### src/rtl/hazard_scoreboard_if.sv
// rtl/hazard_scoreboard_if.sv - ID-stage request/response bundle between decode and the hazard scoreboard
interface hazard_scoreboard_if #(
    parameter int NUM_REGS = 16,
    parameter int REG_AW   = 4
);
    logic              id_valid;
    logic [REG_AW-1:0] id_rs1;
    logic              id_rs1_used;
    logic [REG_AW-1:0] id_rs2;
    logic              id_rs2_used;
    logic [REG_AW-1:0] id_rd;
    logic              id_rd_we;
    logic              id_is_load;
    logic              id_is_mul;
    logic              branch_taken;
    logic              stall;
    logic              flush;
    logic              issue;
    logic [NUM_REGS-1:0] busy_mask;

    modport master (
        output id_valid, id_rs1, id_rs1_used, id_rs2, id_rs2_used,
               id_rd, id_rd_we, id_is_load, id_is_mul, branch_taken,
        input  stall, flush, issue, busy_mask
    );

    modport slave (
        input  id_valid, id_rs1, id_rs1_used, id_rs2, id_rs2_used,
               id_rd, id_rd_we, id_is_load, id_is_mul, branch_taken,
        output stall, flush, issue, busy_mask
    );
endinterface

### src/rtl/hazard_scoreboard.sv
// rtl/hazard_scoreboard.sv - per-register result scoreboard with RAW/WAW stall and multi-cycle branch flush
// Optional stall/flush performance counters enabled by macro HAZARD_PERF_EN.
module hazard_scoreboard #(
    parameter int NUM_REGS     = 16,
    parameter int REG_AW       = 4,
    parameter int LOAD_LAT     = 1,
    parameter int MUL_LAT      = 3,
    parameter int FLUSH_CYCLES = 2
) (
    input  logic                 clk,
    input  logic                 rst_n,
    hazard_scoreboard_if.slave   hz
`ifdef HAZARD_PERF_EN
    ,
    output logic [31:0]          stall_cycles,
    output logic [31:0]          flush_cycles
`endif
);

    if (LOAD_LAT < 1 || LOAD_LAT > 15) begin : g_bad_load_lat
        $error("LOAD_LAT must be within 1..15");
    end
    if (MUL_LAT < 1 || MUL_LAT > 15) begin : g_bad_mul_lat
        $error("MUL_LAT must be within 1..15");
    end
    if (FLUSH_CYCLES < 1 || FLUSH_CYCLES > 15) begin : g_bad_flush_cycles
        $error("FLUSH_CYCLES must be within 1..15");
    end
    if (NUM_REGS < 1 || NUM_REGS > (1 << REG_AW)) begin : g_bad_num_regs
        $error("NUM_REGS must be within 1..2**REG_AW");
    end

    logic [3:0] cnt [NUM_REGS];
    logic [3:0] fcnt;
    logic [3:0] rs1_cnt;
    logic [3:0] rs2_cnt;
    logic [3:0] rd_cnt;
    logic [3:0] lat;
    logic       raw_hazard;
    logic       waw_hazard;

    // Out-of-range indices match no entry, so they read as never busy and are never recorded.
    always_comb begin
        rs1_cnt = '0;
        rs2_cnt = '0;
        rd_cnt  = '0;
        for (int i = 0; i < NUM_REGS; i++) begin
            if (hz.id_rs1 == REG_AW'(i)) rs1_cnt = cnt[i];
            if (hz.id_rs2 == REG_AW'(i)) rs2_cnt = cnt[i];
            if (hz.id_rd  == REG_AW'(i)) rd_cnt  = cnt[i];
        end
    end

    always_comb begin
        lat = 4'd0;
        if (hz.id_is_load)     lat = 4'(LOAD_LAT);
        else if (hz.id_is_mul) lat = 4'(MUL_LAT);
    end

    assign raw_hazard = (hz.id_rs1_used && rs1_cnt != 4'd0) ||
                        (hz.id_rs2_used && rs2_cnt != 4'd0);
    // A shorter-latency writer may issue once the older result lands no later than its own.
    assign waw_hazard = hz.id_rd_we && (rd_cnt > lat);

    assign hz.flush = hz.branch_taken || (fcnt != 4'd0);
    assign hz.stall = hz.id_valid && !hz.flush && (raw_hazard || waw_hazard);
    assign hz.issue = hz.id_valid && !hz.stall && !hz.flush;

    always_comb begin
        hz.busy_mask = '0;
        for (int i = 0; i < NUM_REGS; i++) begin
            hz.busy_mask[i] = (cnt[i] != 4'd0);
        end
    end

    always_ff @(posedge clk or negedge rst_n) begin
        if (!rst_n) begin
            for (int i = 0; i < NUM_REGS; i++) begin
                cnt[i] <= 4'd0;
            end
        end else begin
            for (int i = 0; i < NUM_REGS; i++) begin
                if (hz.issue && hz.id_rd_we && lat != 4'd0 && hz.id_rd == REG_AW'(i)) begin
                    cnt[i] <= lat;
                end else if (cnt[i] != 4'd0) begin
                    cnt[i] <= cnt[i] - 4'd1;
                end
            end
        end
    end

    // A new taken branch restarts the window rather than extending it additively.
    always_ff @(posedge clk or negedge rst_n) begin
        if (!rst_n) begin
            fcnt <= 4'd0;
        end else if (hz.branch_taken) begin
            fcnt <= 4'(FLUSH_CYCLES - 1);
        end else if (fcnt != 4'd0) begin
            fcnt <= fcnt - 4'd1;
        end
    end

`ifdef HAZARD_PERF_EN
    always_ff @(posedge clk or negedge rst_n) begin
        if (!rst_n) begin
            stall_cycles <= '0;
            flush_cycles <= '0;
        end else begin
            if (hz.stall && stall_cycles != '1) stall_cycles <= stall_cycles + 32'd1;
            if (hz.flush && flush_cycles != '1) flush_cycles <= flush_cycles + 32'd1;
        end
    end
`endif

endmodule
### src/flat_wrapper.sv
// flat-port wrapper written by rule: the top's interface ports become plain ports
module hazard_scoreboard_flat 
#(
    parameter int NUM_REGS     = 16,
    parameter int REG_AW       = 4,
    parameter int LOAD_LAT     = 1,
    parameter int MUL_LAT      = 3,
    parameter int FLUSH_CYCLES = 2
)
  (clk, rst_n, hz_id_valid, hz_id_rs1, hz_id_rs1_used, hz_id_rs2, hz_id_rs2_used, hz_id_rd, hz_id_rd_we, hz_id_is_load, hz_id_is_mul, hz_branch_taken, hz_stall, hz_flush, hz_issue, hz_busy_mask);
  hazard_scoreboard_if #(.NUM_REGS(NUM_REGS), .REG_AW(REG_AW)) hz_i ();
  input  logic clk;
  input  logic rst_n;
  input wire logic [$bits(hz_i.id_valid)-1:0] hz_id_valid;
  input wire logic [$bits(hz_i.id_rs1)-1:0] hz_id_rs1;
  input wire logic [$bits(hz_i.id_rs1_used)-1:0] hz_id_rs1_used;
  input wire logic [$bits(hz_i.id_rs2)-1:0] hz_id_rs2;
  input wire logic [$bits(hz_i.id_rs2_used)-1:0] hz_id_rs2_used;
  input wire logic [$bits(hz_i.id_rd)-1:0] hz_id_rd;
  input wire logic [$bits(hz_i.id_rd_we)-1:0] hz_id_rd_we;
  input wire logic [$bits(hz_i.id_is_load)-1:0] hz_id_is_load;
  input wire logic [$bits(hz_i.id_is_mul)-1:0] hz_id_is_mul;
  input wire logic [$bits(hz_i.branch_taken)-1:0] hz_branch_taken;
  output wire logic [$bits(hz_i.stall)-1:0] hz_stall;
  output wire logic [$bits(hz_i.flush)-1:0] hz_flush;
  output wire logic [$bits(hz_i.issue)-1:0] hz_issue;
  output wire logic [$bits(hz_i.busy_mask)-1:0] hz_busy_mask;
  assign hz_i.id_valid = hz_id_valid;
  assign hz_i.id_rs1 = hz_id_rs1;
  assign hz_i.id_rs1_used = hz_id_rs1_used;
  assign hz_i.id_rs2 = hz_id_rs2;
  assign hz_i.id_rs2_used = hz_id_rs2_used;
  assign hz_i.id_rd = hz_id_rd;
  assign hz_i.id_rd_we = hz_id_rd_we;
  assign hz_i.id_is_load = hz_id_is_load;
  assign hz_i.id_is_mul = hz_id_is_mul;
  assign hz_i.branch_taken = hz_branch_taken;
  assign hz_stall = hz_i.stall;
  assign hz_flush = hz_i.flush;
  assign hz_issue = hz_i.issue;
  assign hz_busy_mask = hz_i.busy_mask;
  hazard_scoreboard #(.NUM_REGS(NUM_REGS), .REG_AW(REG_AW), .LOAD_LAT(LOAD_LAT), .MUL_LAT(MUL_LAT), .FLUSH_CYCLES(FLUSH_CYCLES)) u_core (.clk(clk), .rst_n(rst_n), .hz(hz_i));
endmodule
### config.mk
export PLATFORM = ihp-sg13g2
export DESIGN_NAME = hazard_scoreboard_flat
export DESIGN_NICKNAME = d
export VERILOG_FILES = /design/src/rtl/hazard_scoreboard_if.sv /design/src/rtl/hazard_scoreboard.sv /design/src/flat_wrapper.sv
export SDC_FILE = /design/constraint.sdc
export NUM_CORES = 1
export LEC_CHECK = 0
export ABC_AREA = 0
export CAP_MARGIN = 10
export CORE_MARGIN = 25
export CORE_UTILIZATION = 45
export DETAILED_ROUTE_END_ITERATION = 8
export DONT_BUFFER_PORTS = 1
export MAX_ROUTING_LAYER = Metal4
export PLACE_DENSITY_LB_ADDON = 0.15
export SETUP_SLACK_MARGIN = 0.15
export SKIP_LAST_GASP = 1
export SLEW_MARGIN = 30
export SYNTH_ARGS = -nofsm -noshare
export SYNTH_HDL_FRONTEND = slang
export SYNTH_SLANG_ARGS = --single-unit
### constraint.sdc
create_clock -name clk -period 2.35 [get_ports clk]
set_input_delay 0.47 -clock clk [delete_from_list [all_inputs] [get_ports clk]]
set_output_delay 0.47 -clock clk [all_outputs]
set_load 0.03 [all_outputs]
# == Yosys cells after proc, flatten, opt, wreduce, memory -nomap -nowiden ==
# Index checks and enable logic that the tools add are counted.
# op_classes
mux,84
n_addsub,17
reduce_logical,70
magnitude_cmp,1
n_eq_ne,45
# op_table
cell,count
$mux 4,83
$eq 4x4->1 const B,24
$reduce_bool 4->1,20
$sub 4x1->4 const B,17
$eq 4x3->1 const B,12
$reduce_bool 2->1,17
$logic_and 1x1->1,25
$eq 4x2->1 const B,6
$eq 4x1->1 const B,3
$logic_not 4->1,3
$gt 4x4->1,1
$logic_or 1x1->1,3
$logic_not 1->1,2
$mux 2,1
# totals
reg_bits,68
input_bits,21
out_inout_bits,19
word_cells,234

# == Longest topological paths before layout ==
# Gate-level depths: netlist of run 1.
# logic_depth
depth_word,29
depth_mapped,12
depth_no_buf,8

# == Least setup slack after synthesis of run 1 ==
# No wires, ideal clock.
# synth_path
path_type,input-to-output
from,input port hz_id_rs1[3]
to,output port hz_issue
slack_ps,91
cell_stages,11
path_buffers,4
required_ps,1880
arrival_ps,1789
path_cell_list,buf_4 buf_2 nor4_1 a221oi_1 nand4_1 or4_1 o21ai_1 buf_2 buf_4 and2_1 and4_1
# synth_via
elab_chain_len,25
elab_cells_between_ends,40
classes_between,eq/ne (15); mux (16); reduce/logical (9)
# synth_lines
item,line,text
from (decl),flat_wrapper.sv:15,input wire logic [$bits(hz_i.id_rs1)-1:0] hz_id_rs1;
$logic_not 4->1,hazard_scoreboard.sv:48,if (hz.id_rs1 == REG_AW'(i)) rs1_cnt = cnt[i];
$mux 4 (15 in series),hazard_scoreboard.sv:48,
$mux 4 (*),hazard_scoreboard.sv:48,
$reduce_bool 4->1 (*),hazard_scoreboard.sv:60,assign raw_hazard = (hz.id_rs1_used && rs1_cnt != 4'd0) ||
$logic_and 1x1->1 (*),hazard_scoreboard.sv:60,
$logic_or 1x1->1 (*),hazard_scoreboard.sv:60,
$logic_or 1x1->1 (*),hazard_scoreboard.sv:66,assign hz.stall = hz.id_valid && !hz.flush && (raw_hazard || waw_hazard);
$logic_and 1x1->1 (*),hazard_scoreboard.sv:66,
$logic_not 1->1 (*),hazard_scoreboard.sv:67,assign hz.issue = hz.id_valid && !hz.stall && !hz.flush;
$logic_and 1x1->1 (*) (2 in series),hazard_scoreboard.sv:67,
to (decl),flat_wrapper.sv:26,output wire logic [$bits(hz_i.issue)-1:0] hz_issue;
# Mark *: on every way between the ends. The rest lies on a longest branch, timed or not.

# == Worst setup path after layout of run 1 ==
# layout_path
from,register u_core.cnt[54] in the netlist's numbering
to,output port hz_issue
# layout_via
elab_chain_len,22
elab_cells_between_ends,54
classes_between,order compare (1); mux (42); reduce/logical (11)
# layout_lines
item,line,text
from (decl),hazard_scoreboard.sv:33,logic [3:0] cnt [NUM_REGS];
"from (signal, indexed assignment)",hazard_scoreboard.sv:84,cnt[i] <= lat;
"from (signal, indexed assignment)",hazard_scoreboard.sv:86,cnt[i] <= cnt[i] - 4'd1;
"parallel branches: the longest is 17 deep, another holds $mux 4",n/a,
$logic_or 1x1->1 (*),hazard_scoreboard.sv:66,
$logic_and 1x1->1 (*),hazard_scoreboard.sv:66,
$logic_not 1->1 (*),hazard_scoreboard.sv:67,
$logic_and 1x1->1 (*) (2 in series),hazard_scoreboard.sv:67,
# Every way passes the cells marked *.

==> run metrics, run 1 <==
area added between synthesis and finish=7.254%; Register-to-Register Path Depth=11; Tightest Pin Transition=0.3919 ns; CTS buffer count=17; power share of the combinational group=18.1%; syn_area_per_cell=14.91 um2; top_reg_cell synth=sg13g2_dfrbpq_1; root buffer cell=sg13g2_buf_8; overall fraction of global-route tracks in use=11.37%; P_sw=0.0009731 W; Final Routed Wirelength=22160 um; Clock Pin Slew Worst Setup and Hold Paths=0.03 ns; Post-Syn Nets=630; top cell type's share of synthesized area=36.69%; Relative slew margins=84.37%; max-fanout violation count=1; FF+latch count, synth=68; num rows=37; source of the worst hold timing path=hz_branch_taken; count of hold-fix buffers inserted at cts=0; power density over cell area=420.5 nW/um2; Critical Path End Type=output pin; TritonCTS clock tree=built; static leakage power=681.1 nW; arrival time of data at the critical path endpoint=1.73 ns; FF-to-FF End=u_core.cnt[41]; Internal Power=0.003121 W; most used cells in the layout excluding fill and tap cells=61 x sg13g2_buf_1, 57 x sg13g2_nor2b_1, 53 x sg13g2_o21ai_1; Clk pwr share=36.0%; DPL Wire Length=16150 um; per-cell via count in the routed design=7.200; Synth Cell Area=9079 um2; maximum vdd drop=0.004918 V; share of the cycle needed by the critical path after routing=93.76%; failing checks=fanout limit; effective utilization at floorplan=45.85%; Setup CP Type=reg -> out; Detail Route Antenna Nets=0; number of instances on the worst hold path=1; Highest Clock Rate=453.9 MHz; clock latency on the worst-skew pair=0.30 ns; gpl congestion=0.6528; R2R Path Start=u_core.cnt[54]; sequential cell area fraction in the yosys report=36.69%; sequential power share=45.9%; vias in the first global route=4505; mean routed wirelength per cell=34.14 um; die area=36880 um2; library cell with the largest summed area after synthesis=sg13g2_dfrbpq_1; dpl cells=587; CP Max Fanout=6; post-layout min period=2.203 ns; Clock Skew=0.005840 ns; # DRC=0; I/O pins=40; setup slack on the worst flop-to-flop path=0.36 ns; Required @ worst endpoint=1.88 ns; status=complete, but fails checks; number of nets in the layout=660; global-route wire length before repair=32970 um; final-report setup violation count=0; maximum number of buffers from clock root to sink=2; unrepaired setup endpoints after global routing=true; number of failing hold endpoints at the final stage=0; Die Wd=192.0 um; kind of launch point of the worst setup path=flip-flop; WHS Endpoint=u_core.fcnt[1]; number of pins with negative max-slew slack in the final report=0; antenna violations before repair=0; Post-Layout Cell Count=649; Synth Warn #=1; # Max-Cap Violations=0; number of clock sinks=68; iteration-0 DRC count of the detailed router=377; commonest non-fill, non-tap cell in the layout=sg13g2_buf_1; synth unique cells=33; count of mapped cells out of synthesis=609; CTS HTree Levels=4; vias after detailed routing=4673; PnR Total Power=0.004095 W; pin count of the biggest net entering global routing=69; GRT Residual Overflow=0; placeable core region=19800 um2; iteration count of the initial detailed-routing pass=5; Net Sw Frac=23.76%; HP Class=in -> reg; cell types with the largest area share after synthesis=sg13g2_dfrbpq_1 37%, sg13g2_mux2_1 8.4%, sg13g2_nor2b_1 5.8%, sg13g2_o21ai_1 5.3%, sg13g2_nor2_1 4.4%; number of antenna diodes=0; count of input and output buffers=0; post-layout util=49.17%; accumulated negative setup slack=0 ns; proportion of layout cells with a drive suffix above 1=10.94%; Die Height=192.0 um; well-tap cell count=0
-- power groups by stage --
stage	sequential [W]	clock [W]	combinational (W)
CTS	0.00188	0.00150	0.000732
floorplan	0.00178	0	0.000658
finish	0.00188	0.00147	0.000743
global placement	0.00188	0	0.000666
detailed placement	0.00188	0	0.000671
global route	0.00189	0.00155	0.000814
-- synthesized netlist by cell type, types with 17 or more instances --
| cell | instances |
|---|---|
| sg13g2_mux2_1 | 42 |
| sg13g2_nor2b_1 | 58 |
| sg13g2_a22oi_1 | 20 |
| sg13g2_buf_1 | 17 |
| sg13g2_dfrbpq_1 | 68 |
| sg13g2_nor3_1 | 27 |
| sg13g2_o21ai_1 | 53 |
| sg13g2_nand4_1 | 22 |
| sg13g2_inv_1 | 21 |
| sg13g2_and2_1 | 19 |
| sg13g2_a21oi_1 | 17 |
| sg13g2_nand2b_1 | 17 |
| sg13g2_buf_2 | 18 |
| sg13g2_nor2_1 | 55 |
| sg13g2_nand2_1 | 23 |
| sg13g2_nand3_1 | 24 |
| sg13g2_and3_1 | 19 |
-- registers in the layout, summed over array words and instances, names as in the netlist --
signal,cells
u_core.cnt,64
u_core.fcnt,4
-- cell type report --
cell class / instances / area [um2]
inverter: 21 / 117.9
fill: 1171 / 10070
multi-input combinational: 465 / 4944
clock inverter: 12 / 65.32
sequential: 68 / 3368
timing repair buffer: 66 / 493.5
clock buffer: 17 / 749.3
-- metrics by stage --
step | hold WS [ns] | cell area (um2) | setup slack [ns]
after global routing | 0.1961 | 9738 | 0.04908
final | 0.2239 | 9738 | 0.1467
after floorplan | 0.2678 | 9101 | 0.1409
after global placement | 0.2797 | 8564 | 0.1225
after detailed placement | 0.2822 | 8564 | 0.1227
after CTS | 0.2143 | 9636 | 0.1239
-- timing repair --
action                                  in CTS  in global routing
endpoints found under the setup margin       2                  3
pin swaps                                   11                 11
resized for setup                           29                 14
setup buffers                               24                  9
-- cells by family after synthesis --
group	after synthesis	synth area share, %
AND/OR/NAND/NOR	306	31.78
AO/OA/AOI/OAI	111	12.50
buffers and inverters	76	9.673
flip-flops	68	36.69
multiplexers	42	8.394
XOR/XNOR	6	0.9593
-- worst max-delay path by stage --
stage,from,cells past startpoint,endpoint
floorplan,hz_id_rd[3],10,hz_issue
global placement,hz_id_rs1[1],8,hz_issue
detailed placement,hz_id_rs1[3],8,hz_issue
CTS,u_core.cnt[19],9,hz_issue
global route,u_core.cnt[9],14,hz_busy_mask[13]
finish,u_core.cnt[54],9,hz_issue
-- worst max-delay path, cell delays in order (launching register included) --
cell	delay, ns
sg13g2_dfrbpq_1	0.18
sg13g2_buf_1	0.14
sg13g2_nor4_1	0.18
sg13g2_o21ai_1	0.09
sg13g2_nand3_1	0.05
sg13g2_nand4_1	0.09
sg13g2_or3_1	0.15
sg13g2_o21ai_1	0.15
sg13g2_and2_2	0.17
sg13g2_and4_2	0.23
-- routing by layer --
| layer | track usage, % | routed length (um) | up-vias |
|---|---|---|---|
| Metal5 | - | 0 | - |
| Metal4 | 0.1098 | 1467 | 0 |
| Metal3 | 13.34 | 10350 | 215 |
| Metal2 | 20.10 | 10340 | 2208 |
| Metal1 | - | - | 2250 |
No activity file was read; power rests on OpenSTA's default activity.
==> run 2, diff against run 1 <==
- BUFFER_PORTS_ARGS: unset -> -buffer_cell sg13g2_buf_2
- DONT_BUFFER_PORTS: 1 -> unset
==> run metrics, run 2 (synthesis results as in run 1) <==
status=complete, but fails checks (unchanged); failing checks=fanout limit (unchanged); Critical Path End Type=output pin (unchanged); TritonCTS clock tree=built (unchanged); most used routing layer in global routing=Metal2 (unchanged); unrepaired setup endpoints after global routing=true (unchanged); gpl congestion=0.6923 (was 0.6528); global-route wire length before repair=33960 um (was 32970 um); count of input and output buffers=39 (was 0); I/O pins=40 (unchanged); final critical-path setup slack=0.02196 ns (was 0.1467 ns); max-fanout violation count=1 (unchanged); number of pins with negative max-slew slack in the final report=0 (unchanged); Metal4 Resource Use GR=0.3537% (was 0.1098%); total Metal3 wirelength after detailed routing=10300 um (was 10350 um); Die Height=192.0 um (unchanged); maximum vdd drop=0.01093 V (was 0.004918 V); Clock Pin Slew Worst Setup and Hold Paths=0.03 ns (about the same); static leakage power=643.9 nW (was 681.1 nW); most used cells in the layout excluding fill and tap cells=83 x sg13g2_buf_1, 61 x sg13g2_dfrbpq_1, 58 x sg13g2_nor2b_1 (was 61 x sg13g2_buf_1, 57 x sg13g2_nor2b_1, 53 x sg13g2_o21ai_1); Detail Route Antenna Nets=0 (unchanged); effective utilization at floorplan=45.85% (unchanged); arrival time of data at the critical path endpoint=1.86 ns (was 1.73 ns); Metal2 Routed Length=11100 um (was 10340 um); post-layout min period=2.328 ns (was 2.203 ns); number of clock sinks=68 (unchanged); Tightest Pin Transition=0.2939 ns (was 0.3919 ns); Highest Clock Rate=429.5 MHz (was 453.9 MHz); vias after detailed routing=4899 (was 4673); CTS buffer count=17 (unchanged); kind of launch point of the worst setup path=input port (was flip-flop); routed length on Metal4=1202 um (was 1467 um); Metal2 usage in global routing=20.47% (was 20.10%); num rows=37 (unchanged); CTS HTree Levels=4 (unchanged); count of hold-fix buffers inserted at cts=0 (unchanged); Required @ worst endpoint=1.88 ns (about the same); final-report setup violation count=0 (unchanged); commonest non-fill, non-tap cell in the layout=sg13g2_buf_1 (unchanged); vias in the first global route=4759 (was 4505); die area=36880 um2 (unchanged); Clock Skew=0.006891 ns (was 0.005840 ns); DPL Wire Length=17650 um (was 16150 um); number of antenna diodes=0 (unchanged); pin count of the biggest net entering global routing=17 (was 69); GR Layer Usage Metal3=13.53% (was 13.34%); number of failing hold endpoints at the final stage=0 (unchanged); root buffer cell=sg13g2_buf_8 (unchanged); Post-Layout Cell Count=725 (was 649); Worst Hold Slack=0.2875 ns (was 0.2239 ns); dpl cells=681 (was 587); overall fraction of global-route tracks in use=11.63% (was 11.37%); iteration-0 DRC count of the detailed router=374 (was 377); per-cell via count in the routed design=6.757 (was 7.200); HP Class=reg -> reg (was in -> reg); largest registers=u_core.cnt: 64 flops, u_core.fcnt: 4 flops (unchanged); area added between synthesis and finish=15.19% (was 7.254%); # DRC=0 (unchanged); number of nets in the layout=736 (was 660); Setup CP Type=in -> out (was reg -> out); Relative slew margins=88.28% (was 84.37%); # Max-Cap Violations=0 (unchanged); clock latency on the worst-skew pair=0.30 ns (about the same); share of the cycle needed by the critical path after routing=99.07% (was 93.76%); Largest Register=u_core.cnt (unchanged); Die Wd=192.0 um (unchanged); proportion of layout cells with a drive suffix above 1=14.21% (was 10.94%); CP Max Fanout=8 (was 6); antenna violations before repair=0 (unchanged); GRT Residual Overflow=0 (unchanged); power density over cell area=398.8 nW/um2 (was 420.5 nW/um2); iteration count of the initial detailed-routing pass=4 (was 5); well-tap cell count=0 (unchanged); maximum number of buffers from clock root to sink=2 (unchanged); mean routed wirelength per cell=31.18 um (was 34.14 um); max reg flops=64 (unchanged); placement-stage worst setup slack=-0.02397 ns (was 0.1227 ns); placeable core region=19800 um2 (unchanged); Final Routed Wirelength=22600 um (was 22160 um)
run 2: cell count changes in the layout (fill, tap and decap cells not counted), sizes merged:
| cell | previous run | this run |
|---|---|---|
| buf | 83 | 159 |
run 2: area by class of cell:
| cell class | instances | area, um2 |
|---|---|---|
| inverter | 21 | 114.3 |
| multi-input combinational | 465 | 4921 |
| sequential | 68 | 3344 |
| clock inverter | 12 | 65.32 |
| clock buffer | 17 | 749.3 |
| timing repair buffer | 142 | 1265 |
| fill | 1141 | 9346 |
run 2: critical path: stages:
cell and delay (ns):
sg13g2_buf_4 0.08, sg13g2_buf_1 0.08, sg13g2_inv_1 0.04, sg13g2_nor4_1 0.05
sg13g2_a221oi_1 0.16, sg13g2_nand4_1 0.14, sg13g2_or4_1 0.21, sg13g2_o21ai_1 0.12
sg13g2_buf_2 0.12, sg13g2_and2_2 0.12, sg13g2_and4_2 0.17, sg13g2_buf_8 0.09
run 2: metal layers:
layer | part of all wire [%] | vias to the layer above
Metal1 | - | 2409
Metal2 | 49 | 2270
Metal3 | 46 | 220
Metal4 | 5.3 | 0
Metal5 | 0 | -
run 2: report_power, final:
| group | switching (W) | internal [W] | total (W) |
|---|---|---|---|
| Sequential | 0.000141 | 0.00174 | 0.00188 |
| Clock | 0.000439 | 0.00103 | 0.00147 |
| Combinational | 0.000442 | 0.000380 | 0.000822 |
| Total | 0.00102 | 0.00315 | 0.00417 |
run 2: metrics by stage:
step	utilization [%]	power, W	area [um2]	TNS [ns]
after global placement	47.50	0.002673	9408	-0.03815
final	52.81	0.004171	10460	0
after detailed placement	47.50	0.002680	9408	-0.03617
after global routing	52.81	0.004323	10460	-0.08786
after floorplan	-	0.002442	9101	0
after CTS	52.58	0.004185	10410	0
run 2: final timing paths:
kind                                     start              to  slack [ns]  cells past startpoint
worst max-delay path              hz_id_rs1[1]        hz_issue        0.02                     12
worst min-delay path            u_core.cnt[15]  u_core.cnt[15]        0.29                      1
worst max register to register   u_core.cnt[2]  u_core.cnt[49]        0.26                     11
worst min register to register  u_core.cnt[15]  u_core.cnt[15]        0.29                      1
max in group asynchronous                rst_n   u_core.cnt[8]        1.41                      3
min in group asynchronous                rst_n   u_core.cnt[7]        0.38                      1
run 2: timing repair:
action                     in CTS  in global routing
hold endpoints to repair        0                  0
setup endpoints to repair       7                  6
resized for setup              25                  2
setup buffers                  10                  5
pin swaps                       9                  6
==> run 3, diff against run 2 <==
- PLACE_DENSITY_LB_ADDON: 0.15 -> unset
- REMOVE_ABC_BUFFERS: unset -> 1
==> run metrics, run 3 (synthesis results as in run 1) <==
# Max-Cap Violations=0 (unchanged); largest registers=u_core.cnt: 64 flops, u_core.fcnt: 4 flops (unchanged); vias in the first global route=4821 (was 4759); proportion of layout cells with a drive suffix above 1=14.09% (was 14.21%); Critical Path End Type=output pin (unchanged); failing checks=fanout limit (unchanged); iteration count of the initial detailed-routing pass=5 (was 4); num rows=37 (unchanged); commonest non-fill, non-tap cell in the layout=sg13g2_buf_1 (unchanged); standard cell with the maximum stage delay on the critical path=sg13g2_or4_1 (unchanged); HP Class=reg -> reg (unchanged); largest delay contributor family on the critical path=simple AND/OR/NAND/NOR gates (unchanged); root buffer cell=sg13g2_buf_8 (unchanged); final-report setup violation count=0 (unchanged); Final Routed Wirelength=22620 um (was 22600 um); placement-stage worst setup slack=-0.03160 ns (was -0.02397 ns); overall fraction of global-route tracks in use=11.60% (was 11.63%); CTS buffer count=17 (unchanged); number of clock sinks=68 (unchanged); unrepaired setup endpoints after global routing=true (unchanged); power density over cell area=396.1 nW/um2 (was 398.8 nW/um2); antenna violations before repair=0 (unchanged); setup slack on the worst flop-to-flop path=0.05 ns (was 0.26 ns); crit-path cells=buf_2, buf_2, nor2b_1, a22oi_1, nand2b_1, a22oi_1, or4_1, o21ai_1, and2_2, and4_1, buf_8 (was buf_4, buf_1, inv_1, nor4_1, a221oi_1, nand4_1, or4_1, o21ai_1, buf_2, and2_2, and4_2, buf_8); Relative slew margins=88.40% (was 88.28%); kind of launch point of the worst setup path=input port (unchanged); per-cell via count in the routed design=6.752 (was 6.757); Detail Route Antenna Nets=0 (unchanged); well-tap cell count=0 (unchanged); arrival time of data at the critical path endpoint=1.85 ns (was 1.86 ns); Highest Clock Rate=431.2 MHz (was 429.5 MHz); global-route wire length before repair=34440 um (was 33960 um); DPL Wire Length=17430 um (was 17650 um); clock latency on the worst-skew pair=0.30 ns (about the same); gpl congestion=0.6805 (was 0.6923); PnR Total Power=0.004181 W (was 0.004171 W); combined buffer and inverter count along the critical path=3 (was 5); iteration-0 DRC count of the detailed router=472 (was 374); TritonCTS clock tree=built (unchanged); most used cells in the layout excluding fill and tap cells=84 x sg13g2_buf_1, 65 x sg13g2_dfrbpq_1, 58 x sg13g2_nor2b_1 (was 83 x sg13g2_buf_1, 61 x sg13g2_dfrbpq_1, 58 x sg13g2_nor2b_1); area added between synthesis and finish=16.27% (was 15.19%); largest stage delay on the critical path=0.21 ns (about the same); count of input and output buffers=39 (unchanged); max reg flops=64 (unchanged); Post-Layout Cell Count=731 (was 725); CTS HTree Levels=4 (unchanged); post-layout min period=2.319 ns (was 2.328 ns); pin count of the biggest net entering global routing=17 (unchanged); Clock Skew=0.006425 ns (was 0.006891 ns); static leakage power=642.0 nW (was 643.9 nW); number of pins with negative max-slew slack in the final report=0 (unchanged); number of nets in the layout=742 (was 736); maximum number of buffers from clock root to sink=2 (unchanged); status=complete, but fails checks (unchanged); die area=36880 um2 (unchanged); number of failing hold endpoints at the final stage=0 (unchanged); share of the cycle needed by the critical path after routing=98.69% (was 99.07%); final critical-path setup slack=0.03071 ns (was 0.02196 ns); number of antenna diodes=0 (unchanged); Setup CP Type=in -> out (unchanged); Largest Register=u_core.cnt (unchanged); Required @ worst endpoint=1.88 ns (about the same); Tightest Pin Transition=0.2909 ns (was 0.2939 ns); I/O pins=40 (unchanged); Clock Pin Slew Worst Setup and Hold Paths=0.03 ns (about the same); Die Wd=192.0 um (unchanged); dpl cells=676 (was 681); GRT Residual Overflow=0 (unchanged); mean routed wirelength per cell=30.94 um (was 31.18 um); placeable core region=19800 um2 (unchanged); max-fanout violation count=1 (unchanged); vias after detailed routing=4936 (was 4899); CP Max Fanout=7 (was 8); effective utilization at floorplan=45.85% (unchanged); maximum vdd drop=0.009164 V (was 0.01093 V); Worst Hold Slack=0.2914 ns (was 0.2875 ns); # DRC=0 (unchanged); count of hold-fix buffers inserted at cts=0 (unchanged); Die Height=192.0 um (unchanged)
==> run 3: layer usage <==
layer / GRT usage [%] / wire length (um) / vias to the layer above
Metal5: - / 0 / -
Metal2: 20.31 / 10450 / 2245
Metal4: 0.4635 / 1731 / 0
Metal1: - / - / 2428
Metal3: 13.48 / 10440 / 263
==> run 3: timing repair <==
item,in CTS,in global routing
pin swaps,11,8
gates resized for setup,25,13
setup endpoints to repair,2,34
setup buffers,8,18
==> run 3: where the power goes <==
| part | switching (W) | internal, W |
|---|---|---|
| clock network | 0.000442 | 0.00103 |
| logic | 0.000426 | 0.000397 |
| registers | 0.000150 | 0.00173 |
==> run 3: cell type report <==
cell class	instances	area [um2]
fillers	1143	9248
multi-input cells	465	4912
flip-flops and latches	68	3337
repair buffers	148	1379
clock buffers	17	749.3
inverters	21	114.3
clock inverters	12	65.32
==> run 3: final timing paths <==
kind,cells past startpoint,startpoint,end
min,1,u_core.cnt[15],u_core.cnt[15]
max,11,hz_id_rs1[3],hz_issue
max in group asynchronous,3,rst_n,u_core.cnt[23]
min in group asynchronous,1,rst_n,u_core.fcnt[1]
min reg2reg,1,u_core.cnt[15],u_core.cnt[15]
max reg2reg,17,u_core.cnt[21],u_core.cnt[37]
==> run 3: metrics by stage <==
stage               utilization [%]  area [um2]  TNS [ns]
global placement              47.23        9353         0
detailed placement            47.23        9353  -0.03160
CTS                           52.20       10340         0
finish                        53.30       10560         0
global route                  53.30       10560   -0.6068
floorplan                         -        8315  -0.01833
